## config.mk

```make
export PLATFORM = ihp-sg13g2
export DESIGN_NAME = seq_restoring_divider
export DESIGN_NICKNAME = d
export VERILOG_FILES = /design/src/rtl/divider_pkg.sv /design/src/rtl/div_step.sv /design/src/rtl/seq_restoring_divider.sv
export SDC_FILE = /design/constraint.sdc
export NUM_CORES = 1
export LEC_CHECK = 0
export BUFFER_PORTS_ARGS = -buffer_cell sg13g2_buf_4
export CAP_MARGIN = 40
export CORE_AREA = 25 25 103 106
export DETAILED_ROUTE_END_ITERATION = 16
export DIE_AREA = 0 0 128 131
export GPL_TIMING_DRIVEN = 0
export PLACE_DENSITY = 0.83
export SETUP_SLACK_MARGIN = 0.5
export SYNTH_ARGS = -nofsm -noshare
export SYNTH_HDL_FRONTEND = slang
export SYNTH_SLANG_ARGS = --single-unit
```

## constraint.sdc

```tcl
create_clock -name clk -period 3.8 [get_ports clk]
set_input_delay 0.57 -clock clk [delete_from_list [all_inputs] [get_ports clk]]
set_output_delay 0.57 -clock clk [all_outputs]
set_load 0.01 [all_outputs]
```

## src/rtl/divider_pkg.sv

```systemverilog
// Shared definitions for the sequential restoring divider: FSM state encoding,
// default operand widths and the iteration-counter width helper.
package divider_pkg;

   typedef enum logic [1:0] {
      IDLE = 2'd0,
      RUN  = 2'd1,
      DONE = 2'd2
   } div_state_t;

   localparam int DVD_W_DEF = 7;
   localparam int DVR_W_DEF = 4;

   // Counter must be able to hold DVD_W itself (it reaches DVD_W on the last step).
   function automatic int cnt_w(input int dvd_w);
      return $clog2(dvd_w + 1);
   endfunction

endpackage

```

## src/rtl/div_step.sv

```systemverilog
// One restoring-division step: shift the next dividend bit into the partial
// remainder, trial-subtract the divisor, keep the difference if it did not borrow.
module div_step #(
   parameter int DVR_W = 4
) (
   input  logic [DVR_W:0]   prem,
   input  logic             dvd_msb,
   input  logic [DVR_W-1:0] divisor,
   output logic [DVR_W:0]   prem_nxt,
   output logic             q_bit
);

   logic [DVR_W+1:0] diff;

   // prem is always < divisor after a restore, so its top bit is zero and the
   // wider subtraction gives the same borrow as the DVR_W+1 bit trial.
   always_comb begin
      diff  = {prem, dvd_msb} - {2'b00, divisor};
      q_bit = ~diff[DVR_W+1];
      if (q_bit) prem_nxt = diff[DVR_W:0];
      else       prem_nxt = {prem[DVR_W-1:0], dvd_msb};
   end

endmodule

```

## src/rtl/seq_restoring_divider.sv

```systemverilog
// Iterative unsigned restoring divider, one quotient bit per clock behind a
// start/done handshake. Divide-by-zero short-circuits to an all-ones quotient.
// Optional macro DIVIDER_SELFCHECK_EN adds a quotient*divisor+remainder check
// reported on chk_err; without it chk_err is tied low.
module seq_restoring_divider
   import divider_pkg::*;
#(
   parameter int DVD_W = DVD_W_DEF,
   parameter int DVR_W = DVR_W_DEF
) (
   input  logic             clk,
   input  logic             rst_n,
   input  logic             start,
   input  logic [DVD_W-1:0] dividend,
   input  logic [DVR_W-1:0] divisor,
   output logic             busy,
   output logic             done,
   output logic [DVD_W-1:0] quotient,
   output logic [DVR_W-1:0] remainder,
   output logic             dbz,
   output logic             chk_err
);

   localparam int CW = cnt_w(DVD_W);

   div_state_t       state;
   logic [DVD_W-1:0] dvd_sh;
   logic [DVR_W-1:0] dvr;
   logic [DVR_W:0]   prem;
   logic [DVR_W:0]   prem_nxt;
   logic             q_bit;
   logic [CW-1:0]    cnt;
   logic             last;
   logic [DVD_W-1:0] q_nxt;

   div_step #(.DVR_W(DVR_W)) u_step (
      .prem     (prem),
      .dvd_msb  (dvd_sh[DVD_W-1]),
      .divisor  (dvr),
      .prem_nxt (prem_nxt),
      .q_bit    (q_bit)
   );

   assign last  = (cnt == CW'(DVD_W - 1));
   assign q_nxt = {quotient[DVD_W-2:0], q_bit};

   // Control FSM and datapath registers; the quotient register doubles as the
   // shift register that collects quotient bits during RUN.
   always_ff @(posedge clk or negedge rst_n) begin
      if (!rst_n) begin
         state     <= IDLE;
         busy      <= 1'b0;
         done      <= 1'b0;
         dbz       <= 1'b0;
         quotient  <= '0;
         remainder <= '0;
         cnt       <= '0;
         dvd_sh    <= '0;
         dvr       <= '0;
         prem      <= '0;
      end else begin
         case (state)
            IDLE, DONE: begin
               if (start) begin
                  if (divisor != '0) begin
                     state    <= RUN;
                     dvd_sh   <= dividend;
                     dvr      <= divisor;
                     prem     <= '0;
                     quotient <= '0;
                     cnt      <= '0;
                     busy     <= 1'b1;
                     done     <= 1'b0;
                     dbz      <= 1'b0;
                  end else begin
                     state     <= DONE;
                     quotient  <= '1;
                     remainder <= dividend[DVR_W-1:0];
                     dbz       <= 1'b1;
                     done      <= 1'b1;
                     busy      <= 1'b0;
                  end
               end
            end
            RUN: begin
               prem     <= prem_nxt;
               dvd_sh   <= {dvd_sh[DVD_W-2:0], 1'b0};
               quotient <= q_nxt;
               cnt      <= cnt + CW'(1);
               if (last) begin
                  state     <= DONE;
                  busy      <= 1'b0;
                  done      <= 1'b1;
                  dbz       <= 1'b0;
                  remainder <= prem_nxt[DVR_W-1:0];
               end
            end
            default: state <= IDLE;
         endcase
      end
   end

`ifdef DIVIDER_SELFCHECK_EN
   logic                   accept;
   logic [DVD_W-1:0]       dvd_lat;
   logic                   chk_q;
   logic [DVD_W+DVR_W-1:0] recon;

   assign accept = start && ((state == IDLE) || (state == DONE));
   assign recon  = ({{DVR_W{1'b0}}, q_nxt} * {{DVD_W{1'b0}}, dvr})
                 + {{DVD_W{1'b0}}, prem_nxt[DVR_W-1:0]};

   // Keep the original dividend and compare the reconstruction as the last step retires.
   always_ff @(posedge clk or negedge rst_n) begin
      if (!rst_n) begin
         dvd_lat <= '0;
         chk_q   <= 1'b0;
      end else if (accept) begin
         dvd_lat <= dividend;
         chk_q   <= 1'b0;
      end else if ((state == RUN) && last) begin
         chk_q   <= (recon != {{DVR_W{1'b0}}, dvd_lat});
      end
   end

   assign chk_err = chk_q;
`else
   assign chk_err = 1'b0;
`endif

endmodule

```

* Word level (Yosys, flattened, before mapping)
Cells that the tools add are included.
** Storage, ports and cells
- Word-level logic and storage cells :: 60
- Bits of input ports :: 14
- Output and inout port bits :: 15
- Register bits after elaboration :: 35
** Operators by class
- Reductions and logical operators :: 10
- Bitwise logic cells :: 1
- Equality and inequality tests :: 7
- Add/sub/neg operators :: 2
- Multiplexer cells :: 30
** Operator list (count)
- $mux W7 :: 4
- $pmux W7 S2 :: 2
- $mux W5 :: 3
- $mux W4 :: 3
- $pmux W5 S2 :: 1
- $reduce_and A3 Y1 :: 3
- $ne A2 B2 Y1 const B :: 4
- $pmux W4 S2 :: 1
- $mux W1 :: 6
- $mux W2 :: 3
- $mux W3 :: 2
- $pmux W1 S2 :: 3
- $pmux W3 S2 :: 1
- $sub A6 B4 Y6 :: 1
- $pmux W2 S2 :: 1
- $reduce_and A2 Y1 :: 2
- $reduce_and A4 Y1 :: 1
- $reduce_bool A4 Y1 :: 1
- $add A3 B1 Y3 const B :: 1
- $eq A3 B3 Y1 const B :: 1
- $eq A2 B1 Y1 const B :: 1
- $eq A2 B2 Y1 const B :: 1
- $logic_not A2 Y1 :: 1
- $reduce_bool A2 Y1 :: 1
- 2 further kinds :: 2

* Depth between registers and ports, before layout
Gate-level depths: netlist (run 1).
- Depth in word-level cells :: 4
- Gate-level depth with buffers :: 7
- Gate-level depth less buffers :: 6

* Modules after synthesis
A second synthesis (run 1) with hierarchy kept.
** Unflattened totals
- Cell total of the unflattened synthesis :: 181
- Area total of the unflattened synthesis :: 3249.2 µm²
** Modules (own cells, without submodules)
- seq_restoring_divider :: sequential area each 1714.6 µm², times used 1, area an instance 2868.3 µm², cells an instance 146
- div_step :: sequential area each 0.0 µm², times used 1, area an instance 380.9 µm², cells an instance 35

* Worst setup path after synthesis (run 1)
OpenSTA, ideal clock, no wires.
- Path kind :: input -> register
- From :: input divisor[2]
- To :: register remainder[1]
- Required time :: 3.676 ns
- Setup time :: 0.124 ns
- Path slack :: 2.289 ns
- Arrival :: 1.387 ns
- Cell stages on the path :: 6
- Buffers on the path :: 0
- Cell sequence :: nor4_1 -> or2_2 -> nand2_2 -> a221oi_1 -> and3_1 -> nor3_1
** Between the ends
- Longest elaborated chain between the ends :: 3
** RTL lines
- from (decl) :: RTL line seq_restoring_divider.sv:15 : input logic [DVR_W-1:0] divisor,
- $reduce_bool A4 Y1 :: RTL line seq_restoring_divider.sv:65 : if (divisor != '0) begin
- $ne A2 B2 Y1 (no line)
- $reduce_and A4 Y1 (no line)
- to (signal assigned) :: RTL line seq_restoring_divider.sv:78 : remainder <= dividend[DVR_W-1:0];
- to (signal assigned) :: RTL line seq_restoring_divider.sv:95 : remainder <= prem_nxt[DVR_W-1:0];
- to (decl) :: RTL line seq_restoring_divider.sv:19 : output logic [DVR_W-1:0] remainder,
No other way between the ends.
A chain may end at the register's enable or synchronous reset.

* Final worst setup path (run 1)
Ends and elaborated chain as after synthesis.

==> metrics.yaml, run 1 <==
sta:
  max_freq_mhz: 608
  fin_skew_ns: 0.00726
  worstMarginPinSlew_ns: 0.344
  finalCritPeriodShare_pct: 43.3
  hold_slack_ns: 0.301
  maxSlewViolCount: 0
  setup_viol: 0
  finalHoldViolations: 0
  rsz0062_at_grt: "no"
  max_slew_margin_pct: 86.3
  finalSetupTns_ns: 0
  drv_fanout: 0
  finalCriticalPeriod_ns: 1.64
drt:
  ant_nets: 0
  drt-total-wl_um: 6940
  wire_per_inst_um: 24.9
  drt_first_pass_iters: 4
  drt_iter0_drc: 119
  vias: 1724
  drcViolationCount: 0
  vias_per_cell: 6.18
run:
  cap_violations: 0
synth:
  seq_area_frac_synth_pct: 48.8
  ys_seq_elements: 35
  ys.flop_type: "dfrbpq_1"
  syn_nets: 236
  synth.largest_area_cell: "dfrbpq_1"
  ys_warn_count: 1
  synth.distinct_cells: 33
  synthCells: 222
  synth_area_per_cell_um2: 15.8
  synthTopCellsByArea: "dfrbpq_1, o21ai_1, a21oi_1"
  synthDominantCellAreaShare_pct: 48.8
  syn_area_um2: 3510
global_routing:
  grt_pass1_wl_um: 11300
  first_global_vias: 1739
  antenna_found_initial: 0
  gr-usage-all-layers_pct: 6.03
  grt-ovfl-total: 0
  grt_max_degree: 9
clock_tree:
  cts_hold_buf: 0
  clock_latency_ns: 0.22
  root_buffer: "buf_4"
  ctsResizeCount: 0
  clock_path_buffers: 2
  htree_levels: 3
  cts_sinks: 35
  clk_pin_slew_ns: 0.04
  cts_buffers: 9
  tritoncts: "built"
  postCtsSetupRepairBufs: 0
power_and_ir_drop:
  power_mw: 1.67
  powerDensity_nw_per_um2: 401
  total_leakage_power_nw: 148
  peakVddDrop_uv: 4080
worst_setup_path:
  slowest_delay_ns: 0.32
  worst-path-max-fanout: 8
  crit_arrival_ns: 1.74
  path_cells: "buf_4 -> nor4_1 -> or2_2 -> nand2_2 -> buf_1 -> a221oi_1 -> and3_1 -> nor3_1"
  reg2reg_depth: 8
  slowest_stage: "nor4_1"
  critPathRequiredTime_ns: 3.90
  cp-start-kind: "input port"
  critPathTopFamily: "simple AND/OR/NAND/NOR gates"
  path_buf_inv: 2
  critPathKind: "input port to flop"
  cp.depth: 8
  cp-end-kind: "flop"
finish:
  syn2layout_area_growth_pct: 19.0
  antenna_cells: 0
  regArea_um2: 1710
  final_common_cell: "buf_4"
  final_cell_mix: "buf_4, dfrbpq_1, buf_1, inv_1, o21ai_1"
  drive_gt1_share_pct: 16.5
  fillers: 301
  multi_input_area_um2: 1570
  final_nets: 290
  utilization_pct: 68.1
worst_hold_path:
  hp-class: "flop to flop"
  hold_path_depth: 2
place:
  gp_congestion: 0.471
  portBuffers: 27
  place_hpwl_um: 5480
floorplan:
  tapCellCount: 0
  io_pins: 29
  core_um2: 6130
  die_area_um2: 16800
  fp.dieW_um: 128
  placementRows: 21
  start_util_pct: 57.2
  die_h_um: 131
run_status:
  status: "completed"
## synthesized netlist by cell type (2+ instances only)
master / count
a21o_1: 9
a21oi_1: 18
a221oi_1: 8
a22oi_1: 7
and2_1: 2
buf_1: 10
buf_8: 2
dfrbpq_1: 35
inv_1: 18
mux2_1: 2
nand2_1: 16
nand2b_1: 7
nand3_1: 12
nand3b_1: 2
nand4_1: 5
nor2_1: 15
nor2b_1: 5
nor3_1: 5
o21ai_1: 21
or2_2: 3
or3_1: 5
xnor2_1: 3
xor2_1: 2
## state kept, by name, indices dropped and copies added, names as in the netlist
| register | flops |
|---|---|
| busy | 1 |
| cnt | 3 |
| dbz | 1 |
| done | 1 |
| dvd_sh | 7 |
| dvr | 4 |
| prem | 5 |
| quotient | 7 |
| remainder | 4 |
| state | 2 |
## final timing paths
kind	from	end	slack [ns]
max	divisor[2]	remainder[1]	2.16
min	quotient[4]	quotient[5]	0.30
max reg2reg	prem[0]	remainder[2]	2.16
min reg2reg	quotient[4]	quotient[5]	0.30
max in group asynchronous	rst_n	dvd_sh[5]	2.49
min in group asynchronous	rst_n	prem[4]	0.74
## final cells by class
| type | count | share of cell area [%] |
|---|---|---|
| plain buffers | 12 | 2.87 |
| clock buffers | 9 | 3.13 |
| clock inverters | 5 | 0.652 |
| inverters | 18 | 2.35 |
| multi-input cells | 156 | 37.6 |
| flip-flops and latches | 35 | 41.1 |
| tie cells | 1 | 0.174 |
| repair buffers | 43 | 12.2 |
## layer usage
metal / vias to the layer above / track usage, % / routed length, um
Metal1: 918 / - / -
Metal2: 771 / 15.9 / 3890
Metal3: 35 / 8.94 / 2840
Metal4: 0 / 0 / 221
Metal5: - / 0 / 0
## worst reg2reg max path, stage by stage, from the launching register on
cell and delay [ns]:
dfrbpq_1 0.23, nand2b_1 0.12, a221oi_1 0.29, or3_1 0.16, and4_2 0.21, buf_8 0.09
buf_1 0.17, a221oi_1 0.12, nor3_1 0.11
## kinds of logic after synthesis
logic type      share of synthesized area [%]
mux                                      1.60
buf+inv                                  6.20
flops                                    48.8
compound gates                           18.8
xor+xnor                                 2.07
simple gates                             22.3
other cells                             0.207
## stage by stage
stage	worst slack, ns	cells	instance area (um2)
after floorplan	2.29	222	3510
after global placement	2.00	249	3900
after detailed placement	1.92	265	4020
after CTS	2.16	279	4180
after global routing	2.00	279	4180
final	2.16	279	4180
## power by group
part | internal [mW] | switching [mW]
Combinational | 0.324 | 0.365
Clock | 0.0906 | 0.0849
Sequential | 0.725 | 0.0843
Total | 1.14 | 0.534
No activity file was read; power rests on OpenSTA's default activity.
==> run 2, diff against run 1 <==
CORE_AREA = 25 25 109 112   (was 25 25 103 106)
DIE_AREA = 0 0 134 137   (was 0 0 128 131)
PLACE_DENSITY = 0.76   (was 0.83)
clock period = 1.43 ns   (was 3.8 ns; I/O delays follow)
==> run 2 against run 1 <==
  * Sequential share of layout area fell by 8.0 points
  * Utilization is 7.3 points higher
  * Total power grew to 3.5 times the previous value
  * Non-clock buffer count up 64
  * Combinational power grew to 4.7 times the previous value
  * Sequential power increased to 2.7 times the previous value
  * First-iteration DRC count rose to 2.7 times the previous value
  * Largest cell class unchanged
==> metrics.yaml, run 2 (synthesized netlist as in run 1, its figures left out) <==
drt:
  ant_nets: 0  # unchanged
  vias_per_cell: 6.70  # +8.4%
  wl_metal4_um: 1290  # +480%
  drt-total-wl_um: 10500  # +51%
  metal2Wirelength_um: 5250  # +35%
  wl_metal3_um: 3930  # +39%
  drt_iter0_drc: 327  # +170%
  vias: 2297  # +33%
  wire_per_inst_um: 30.6  # +23%
  drt_first_pass_iters: 4  # unchanged
  drcViolationCount: 0  # unchanged
global_routing:
  grt_pass1_wl_um: 13500  # +19%
  antenna_found_initial: 0  # unchanged
  gr-usage-all-layers_pct: 6.56  # +0.53 points
  grt_max_degree: 9  # unchanged
  grt-ovfl-total: 0  # unchanged
  first_global_vias: 2031  # +17%
power_and_ir_drop:
  p_sw_share_pct: 32.5  # +0.63 points
  peakVddDrop_uv: 28800  # +610%
  comb_power_share_pct: 54.8  # +14 points
  powerDensity_nw_per_um2: 1130  # +180%
  power.switching_mw: 1.92  # +260%
  seqPwrFrac_pct: 36.8  # -12 points
  clock_power_share_pct: 8.4  # -2.1 points
  cell_internal_pwr_mw: 3.98  # +250%
  total_leakage_power_nw: 167  # +13%
sta:
  drv_fanout: 0  # unchanged
  maxSlewViolCount: 0  # unchanged
  fin_skew_ns: 0.0126  # +0.00529 ns
  max_freq_mhz: 736
  finalHoldViolations: 0  # unchanged
  setup_viol: 0  # unchanged
  finalCritPeriodShare_pct: 95.1
  rsz0062_at_grt: "yes"
  finalCriticalPeriod_ns: 1.36
  max_slew_margin_pct: 90.6  # +4.4 points
  fin_ws_ns: 0.0707  # -2.09 ns
  worstMarginPinSlew_ns: 0.235  # -0.109 ns
worst_setup_path:
  critPathRequiredTime_ns: 1.54  # -2.36 ns
  worst-path-max-fanout: 8  # unchanged
  crit_arrival_ns: 1.46  # -0.28 ns
  cp-end-kind: "flop"
  path_buf_inv: 2  # unchanged
  path_cells: "buf_1 -> nand2b_1 -> o21ai_1 -> nand2_2 -> buf_4 -> a221oi_1 -> and3_1 -> nor3_1"
  slowest_stage: "a221oi_1"
  critPathTopFamily: "simple AND/OR/NAND/NOR gates"
  slowest_delay_ns: 0.21  # -0.11 ns
  cp-start-kind: "flop"
  critPathKind: "flop to flop"
finish:
  fillers: 253  # -16%
  stdcell_area_um2: 5240  # +25%
  syn2layout_area_growth_pct: 49.2
  final_cell_mix: "buf_1, buf_4, dfrbpq_1, inv_1, o21ai_1"
  final_nets: 354  # +22%
  drive_gt1_share_pct: 32.9  # +16 points
  utilization_pct: 75.4  # +7.3 points
  final_common_cell: "buf_1"
  reg_top3: "dvd_sh (7), quotient (7), prem (5)"
  antenna_cells: 0  # unchanged
floorplan:
  fp.dieW_um: 134  # +4.7%
  placementRows: 22  # +4.8%
  die_h_um: 137  # +4.6%
  tapCellCount: 0  # unchanged
  io_pins: 29  # unchanged
  die_area_um2: 18400  # +9.5%
  core_um2: 6950  # +13%
  start_util_pct: 50.5  # -6.7 points
place:
  pre_cts_ws_ns: -0.129  # -2.05 ns
  portBuffers: 27  # unchanged
  gp_congestion: 0.472  # +0.23%
  dpl_cell_area_um2: 4040  # +0.41%
  place_hpwl_um: 5450  # -0.44%
run:
  cap_violations: 0  # unchanged
clock_tree:
  htree_levels: 3  # unchanged
  clk_pin_slew_ns: 0.04  # about the same
  tritoncts: "built"
  clock_latency_ns: 0.24  # +0.02 ns
  root_buffer: "buf_4"
  cts_buffers: 9  # unchanged
  cts_sinks: 35  # unchanged
  clock_path_buffers: 2  # unchanged
worst_hold_path:
  hp-class: "input port to flop"
run_status:
  status: "completed"
[run 2: cell count changes in the layout (fill, tap and decap cells not counted), moves of 6 or more]
cell      before  now
buf_1         26   47
buf_2          0   20
buf_8          2   16
dfrbpq_1      35   26
dfrbpq_2       0    9
buf_16         0    6
[run 2: timing repair]
item	in CTS	in global routing
pin swaps	17	20
hold buffers	0	0
resized for setup	62	34
setup buffers	43	21
setup endpoints to repair	51	51
[run 2: final timing paths]
check | startpoint | end | slack [ns] | cells past startpoint
setup / recovery | state[0] | remainder[1] | 0.07 | 8
hold / removal | dividend[5] | dvd_sh[5] | 0.16 | 3
min in group asynchronous | rst_n | prem[3] | 0.42 | 2
max in group asynchronous | rst_n | dvd_sh[0] | 0.61 | 4
setup reg to reg | state[0] | remainder[1] | 0.07 | 8
hold reg to reg | done | done | 0.30 | 2
[run 2: power groups by stage]
stage	logic, mW	clock network, mW	registers (mW)
floorplan	1.22	0	2.14
global placement	1.73	0	2.15
detailed placement	1.82	0	2.17
CTS	2.62	0.484	2.15
global route	3.44	0.545	2.20
finish	3.23	0.496	2.17
[run 2: worst reg2reg max path: stages (launching register included)]
cell and delay (ns):
dfrbpq_2 0.20, buf_1 0.08, nand2b_1 0.10, o21ai_1 0.20, nand2_2 0.11, buf_4 0.13, a221oi_1 0.21, and3_1 0.17
nor3_1 0.04
[run 2: final cells by class]
cell class              count  area [um2]  share of cell area, %
clock inverters             5        27.2                  0.520
repair buffers            107        1360                   25.9
plain buffers              12         252                   4.81
clock buffers               9         131                   2.49
tie cells                   1        7.26                  0.139
flip-flops and latches     35        1730                   33.0
multi-input cells         156        1630                   31.1
inverters                  18         103                   1.97
[run 2: metrics by stage]
step / hold slack [ns] / power (mW) / setup TNS [ns] / instances
2_1_floorplan: 0.271 / 3.35 / 0 / 222
3_3_place_gp: 0.284 / 3.88 / -0.00176 / 249
3_5_place_dp: 0.290 / 3.99 / -0.640 / 265
4_1_cts: 0.155 / 5.25 / 0 / 322
5_1_grt: 0.150 / 6.19 / -0.0270 / 343
6_report: 0.161 / 5.90 / 0 / 343
[run 2: per-layer routing]
layer   global-route usage [%]  part of all wire, %  vias to the layer above
Metal3                    9.33                   37                      199
Metal2                    17.2                   50                     1049
Metal5                       0                 0.32                        -
Metal1                       -                    -                     1045
Metal4                   0.537                   12                        4
==> run 3, diff against run 2 <==
ABC_AREA = 1   (was default)
CORE_AREA = 25 25 105 108   (was 25 25 109 112)
DIE_AREA = 0 0 130 133   (was 0 0 134 137)
PLACE_DENSITY = 0.75   (was 0.76)
==> run 3 against run 2 <==
  * Clock skew is 0.0087 ns lower
  * Cell area is 16% lower
  * First-iteration DRC count is 69% lower
  * Setup slack better by 0.092 ns
  * Cell count is 17% lower
  * Non-clock buffer count is 34 lower
  * Routed wire length is 34% lower
  * Utilization is 5.1 points lower
  * Fmax is 7.3% higher
  * Via count is 29% lower
  * Synthesized area is 12% lower
  * Die area is 5.8% lower
  * Critical path type unchanged
  * Critical endpoint is now remainder[0]
  * Highest routed layer is now Metal4
==> metrics.yaml, run 3 <==
clock_tree:
  clock_path_buffers: 2  # unchanged
  clk_pin_slew_ns: 0.04  # about the same
  htree_levels: 3  # unchanged
  clock_latency_ns: 0.22  # -0.02 ns
  tritoncts: "built"
  cts_buffers: 9  # unchanged
  cts_sinks: 35  # unchanged
  root_buffer: "buf_4"
  cts_hold_buf: 0  # unchanged
worst_setup_path:
  cp-start-kind: "flop"
  path_buf_inv: 2  # unchanged
  r2r_start: "dvr[1]"
  cp-end-kind: "flop"
  slowest_stage: "dfrbpq_2"
  slowest_delay_ns: 0.19  # -0.02 ns
  critPathTopFamily: "simple AND/OR/NAND/NOR gates"
  cpMostUsedCell: "nand2_2"
  critPathRequiredTime_ns: 1.52  # -0.02 ns
  r2r_end: "remainder[0]"
  critPathKind: "flop to flop"
  r2r_setup_slack_ns: 0.16  # +0.09 ns
  crit_arrival_ns: 1.36  # -0.10 ns
  path_cells: "inv_2 -> nor2_2 -> o21ai_1 -> nand2_1 -> nand2_2 -> nand2_2 -> nand4_1 -> buf_2 -> nand2_2 -> nand2_2 -> nand2_2 -> nand3_1 -> a21oi_1"
  worst-path-max-fanout: 3  # -5
  reg2reg_depth: 13  # +5
floorplan:
  tapCellCount: 0  # unchanged
  die_area_um2: 17300  # -5.8%
  start_util_pct: 49.1  # -1.5 points
  fp.dieW_um: 130  # -3.0%
  io_pins: 29  # unchanged
  core_um2: 6290  # -9.5%
  die_h_um: 133  # -2.9%
  placementRows: 21  # -4.5%
finish:
  drive_gt1_share_pct: 34.5  # +1.6 points
  stdcell_area_um2: 4420  # -16%
  antenna_cells: 0  # unchanged
  final_common_cell: "buf_1"
  final_cell_mix: "buf_1, buf_4, dfrbpq_1, inv_1, o21ai_1"
  reg_top3: "dvd_sh (7), quotient (7), prem (5)"
  regArea_um2: 1720  # -0.42%
  fillers: 265  # +4.7%
  syn2layout_area_growth_pct: 43.3
  final_nets: 295  # -17%
  multi_input_area_um2: 1210  # -26%
synth:
  ys_warn_count: 1  # unchanged
  ys_seq_elements: 35  # unchanged
  synthCells: 189  # -15%
  synth_area_per_cell_um2: 16.3  # +3.2%
  synthDominantCellAreaShare_pct: 55.6  # +6.7 points
  synth.distinct_cells: 27  # -18%
  syn_nets: 203  # -14%
  seq_area_frac_synth_pct: 55.6  # +6.7 points
  ys.flop_type: "dfrbpq_1"
  synthTopCellsByArea: "dfrbpq_1, o21ai_1, nand2_1"
  syn_area_um2: 3080  # -12%
  synth_most_common_cell: "dfrbpq_1"
  yosys-top-cells-count: "dfrbpq_1, nand2_1, inv_1"
  synth.largest_area_cell: "dfrbpq_1"
drt:
  wl_metal3_um: 2770  # -30%
  vias: 1637  # -29%
  drt_first_pass_iters: 4  # unchanged
  drt-total-wl_um: 6910  # -34%
  wire_per_inst_um: 24.3  # -21%
  drt_iter0_drc: 101  # -69%
  vias_per_cell: 5.76  # -14%
  wl_metal4_um: 304  # -76%
  metal2Wirelength_um: 3840  # -27%
  ant_nets: 0  # unchanged
  drcViolationCount: 0  # unchanged
place:
  gp_congestion: 0.462  # -2.1%
  portBuffers: 27  # unchanged
  dpl_cell_area_um2: 3580  # -11%
  place_hpwl_um: 4480  # -18%
sta:
  finalSetupTns_ns: 0  # unchanged
  fin_skew_ns: 0.00387  # -0.00868 ns
  max_freq_mhz: 789  # +7.3%
  drv_fanout: 0  # unchanged
  hold_slack_ns: 0.185  # +0.0244 ns
  maxSlewViolCount: 0  # unchanged
  setup_viol: 0  # unchanged
  finalCriticalPeriod_ns: 1.27  # -0.0920 ns
  finalHoldViolations: 0  # unchanged
  worstMarginPinSlew_ns: 0.240  # +0.00463 ns
  rsz0062_at_grt: "yes"
  finalCritPeriodShare_pct: 88.6  # -6.4 points
  max_slew_margin_pct: 90.4  # -0.18 points
worst_hold_path:
  hold_path_depth: 3  # unchanged
  hold_path.startpoint: "dividend[6]"
  hp-class: "input port to flop"
  holdPathEnd: "dvd_sh[6]"
global_routing:
  grt_max_degree: 9  # unchanged
  first_global_vias: 1562  # -23%
  grt-ovfl-total: 0  # unchanged
  grt_pass1_wl_um: 9760  # -28%
  gr-usage-all-layers_pct: 5.05  # -1.5 points
  antenna_found_initial: 0  # unchanged
run_status:
  status: "completed"
run:
  cap_violations: 0  # unchanged
-- run 3: cell types whose count changed after synthesis, sizes merged, moves of 5 or more --
cell,change
nor3,-5
buf,-8
a21o,-7
a21oi,-7
a221oi,-5
inv,+12
or3,-5
nand2b,-5
nor2,+5
nand2,+14
nand3,-7
-- run 3: area by class of cell --
cell class,count,area share [%]
multi-input cells,119,27.3
plain buffers,4,1.40
flip-flops and latches,35,39.0
clock inverters,5,0.616
inverters,30,4.97
clock buffers,9,2.96
tie cells,1,0.164
repair buffers,81,23.6
-- run 3: stage by stage --
stage	setup slack [ns]	utilization (%)	cells
after CTS	0.174	64.1	257
after floorplan	0.348	-	189
after global placement	0.155	55.7	216
after global routing	0.0506	70.3	284
final	0.163	70.3	284
after detailed placement	-0.143	56.9	226
-- run 3: cell families (layout without fill, tap and decap cells) --
logic type / after synthesis / count (layout) / share of synthesized area [%]
AO/OA/AOI/OAI: 41 / 41 / 13.5
XOR/XNOR: 5 / 5 / 2.35
buffers and inverters: 34 / 129 / 6.94
flip-flops: 35 / 35 / 55.6
multiplexers: 4 / 4 / 2.35
other: 1 / 1 / 0.235
AND/OR/NAND/NOR: 69 / 69 / 19.0
-- run 3: per-layer routing --
metal	vias to the layer above	part of all wire (%)	track usage, %
Metal5	-	0	0
Metal4	0	4.4	0
Metal3	52	40	7.53
Metal2	761	56	13.4
Metal1	824	-	-
-- run 3: worst reg2reg max path: cells and delay by family, from the launching register on --
kind / cells / stage delay [ns]
flip-flops: 1 / 0.19
AO/OA/AOI/OAI: 2 / 0.20
AND/OR/NAND/NOR: 9 / 0.60
buffers and inverters: 2 / 0.15
-- run 3: worst max-delay path by stage --
stage / from / endpoint / slack, ns / cells after the start
4_1_cts: dvr[1] / quotient[0] / 0.17 / 13
5_1_grt: dvr[1] / remainder[0] / 0.05 / 13
6_report: dvr[1] / remainder[0] / 0.16 / 13
3_3_place_gp: state[0] / dvd_sh[6] / 0.15 / 7
2_1_floorplan: dvr[0] / remainder[0] / 0.35 / 12
3_5_place_dp: state[0] / dvd_sh[6] / -0.14 / 10
-- run 3: timing repair --
action / in CTS / in global routing
endpoints found under the setup margin: 34 / 35
setup buffers: 17 / 27
resized for setup: 30 / 22
pin swaps: 6 / 15
Power of run 3 is not shown: default switching activity piles up to over one toggle a cycle in this logic, so the estimate is an artifact.
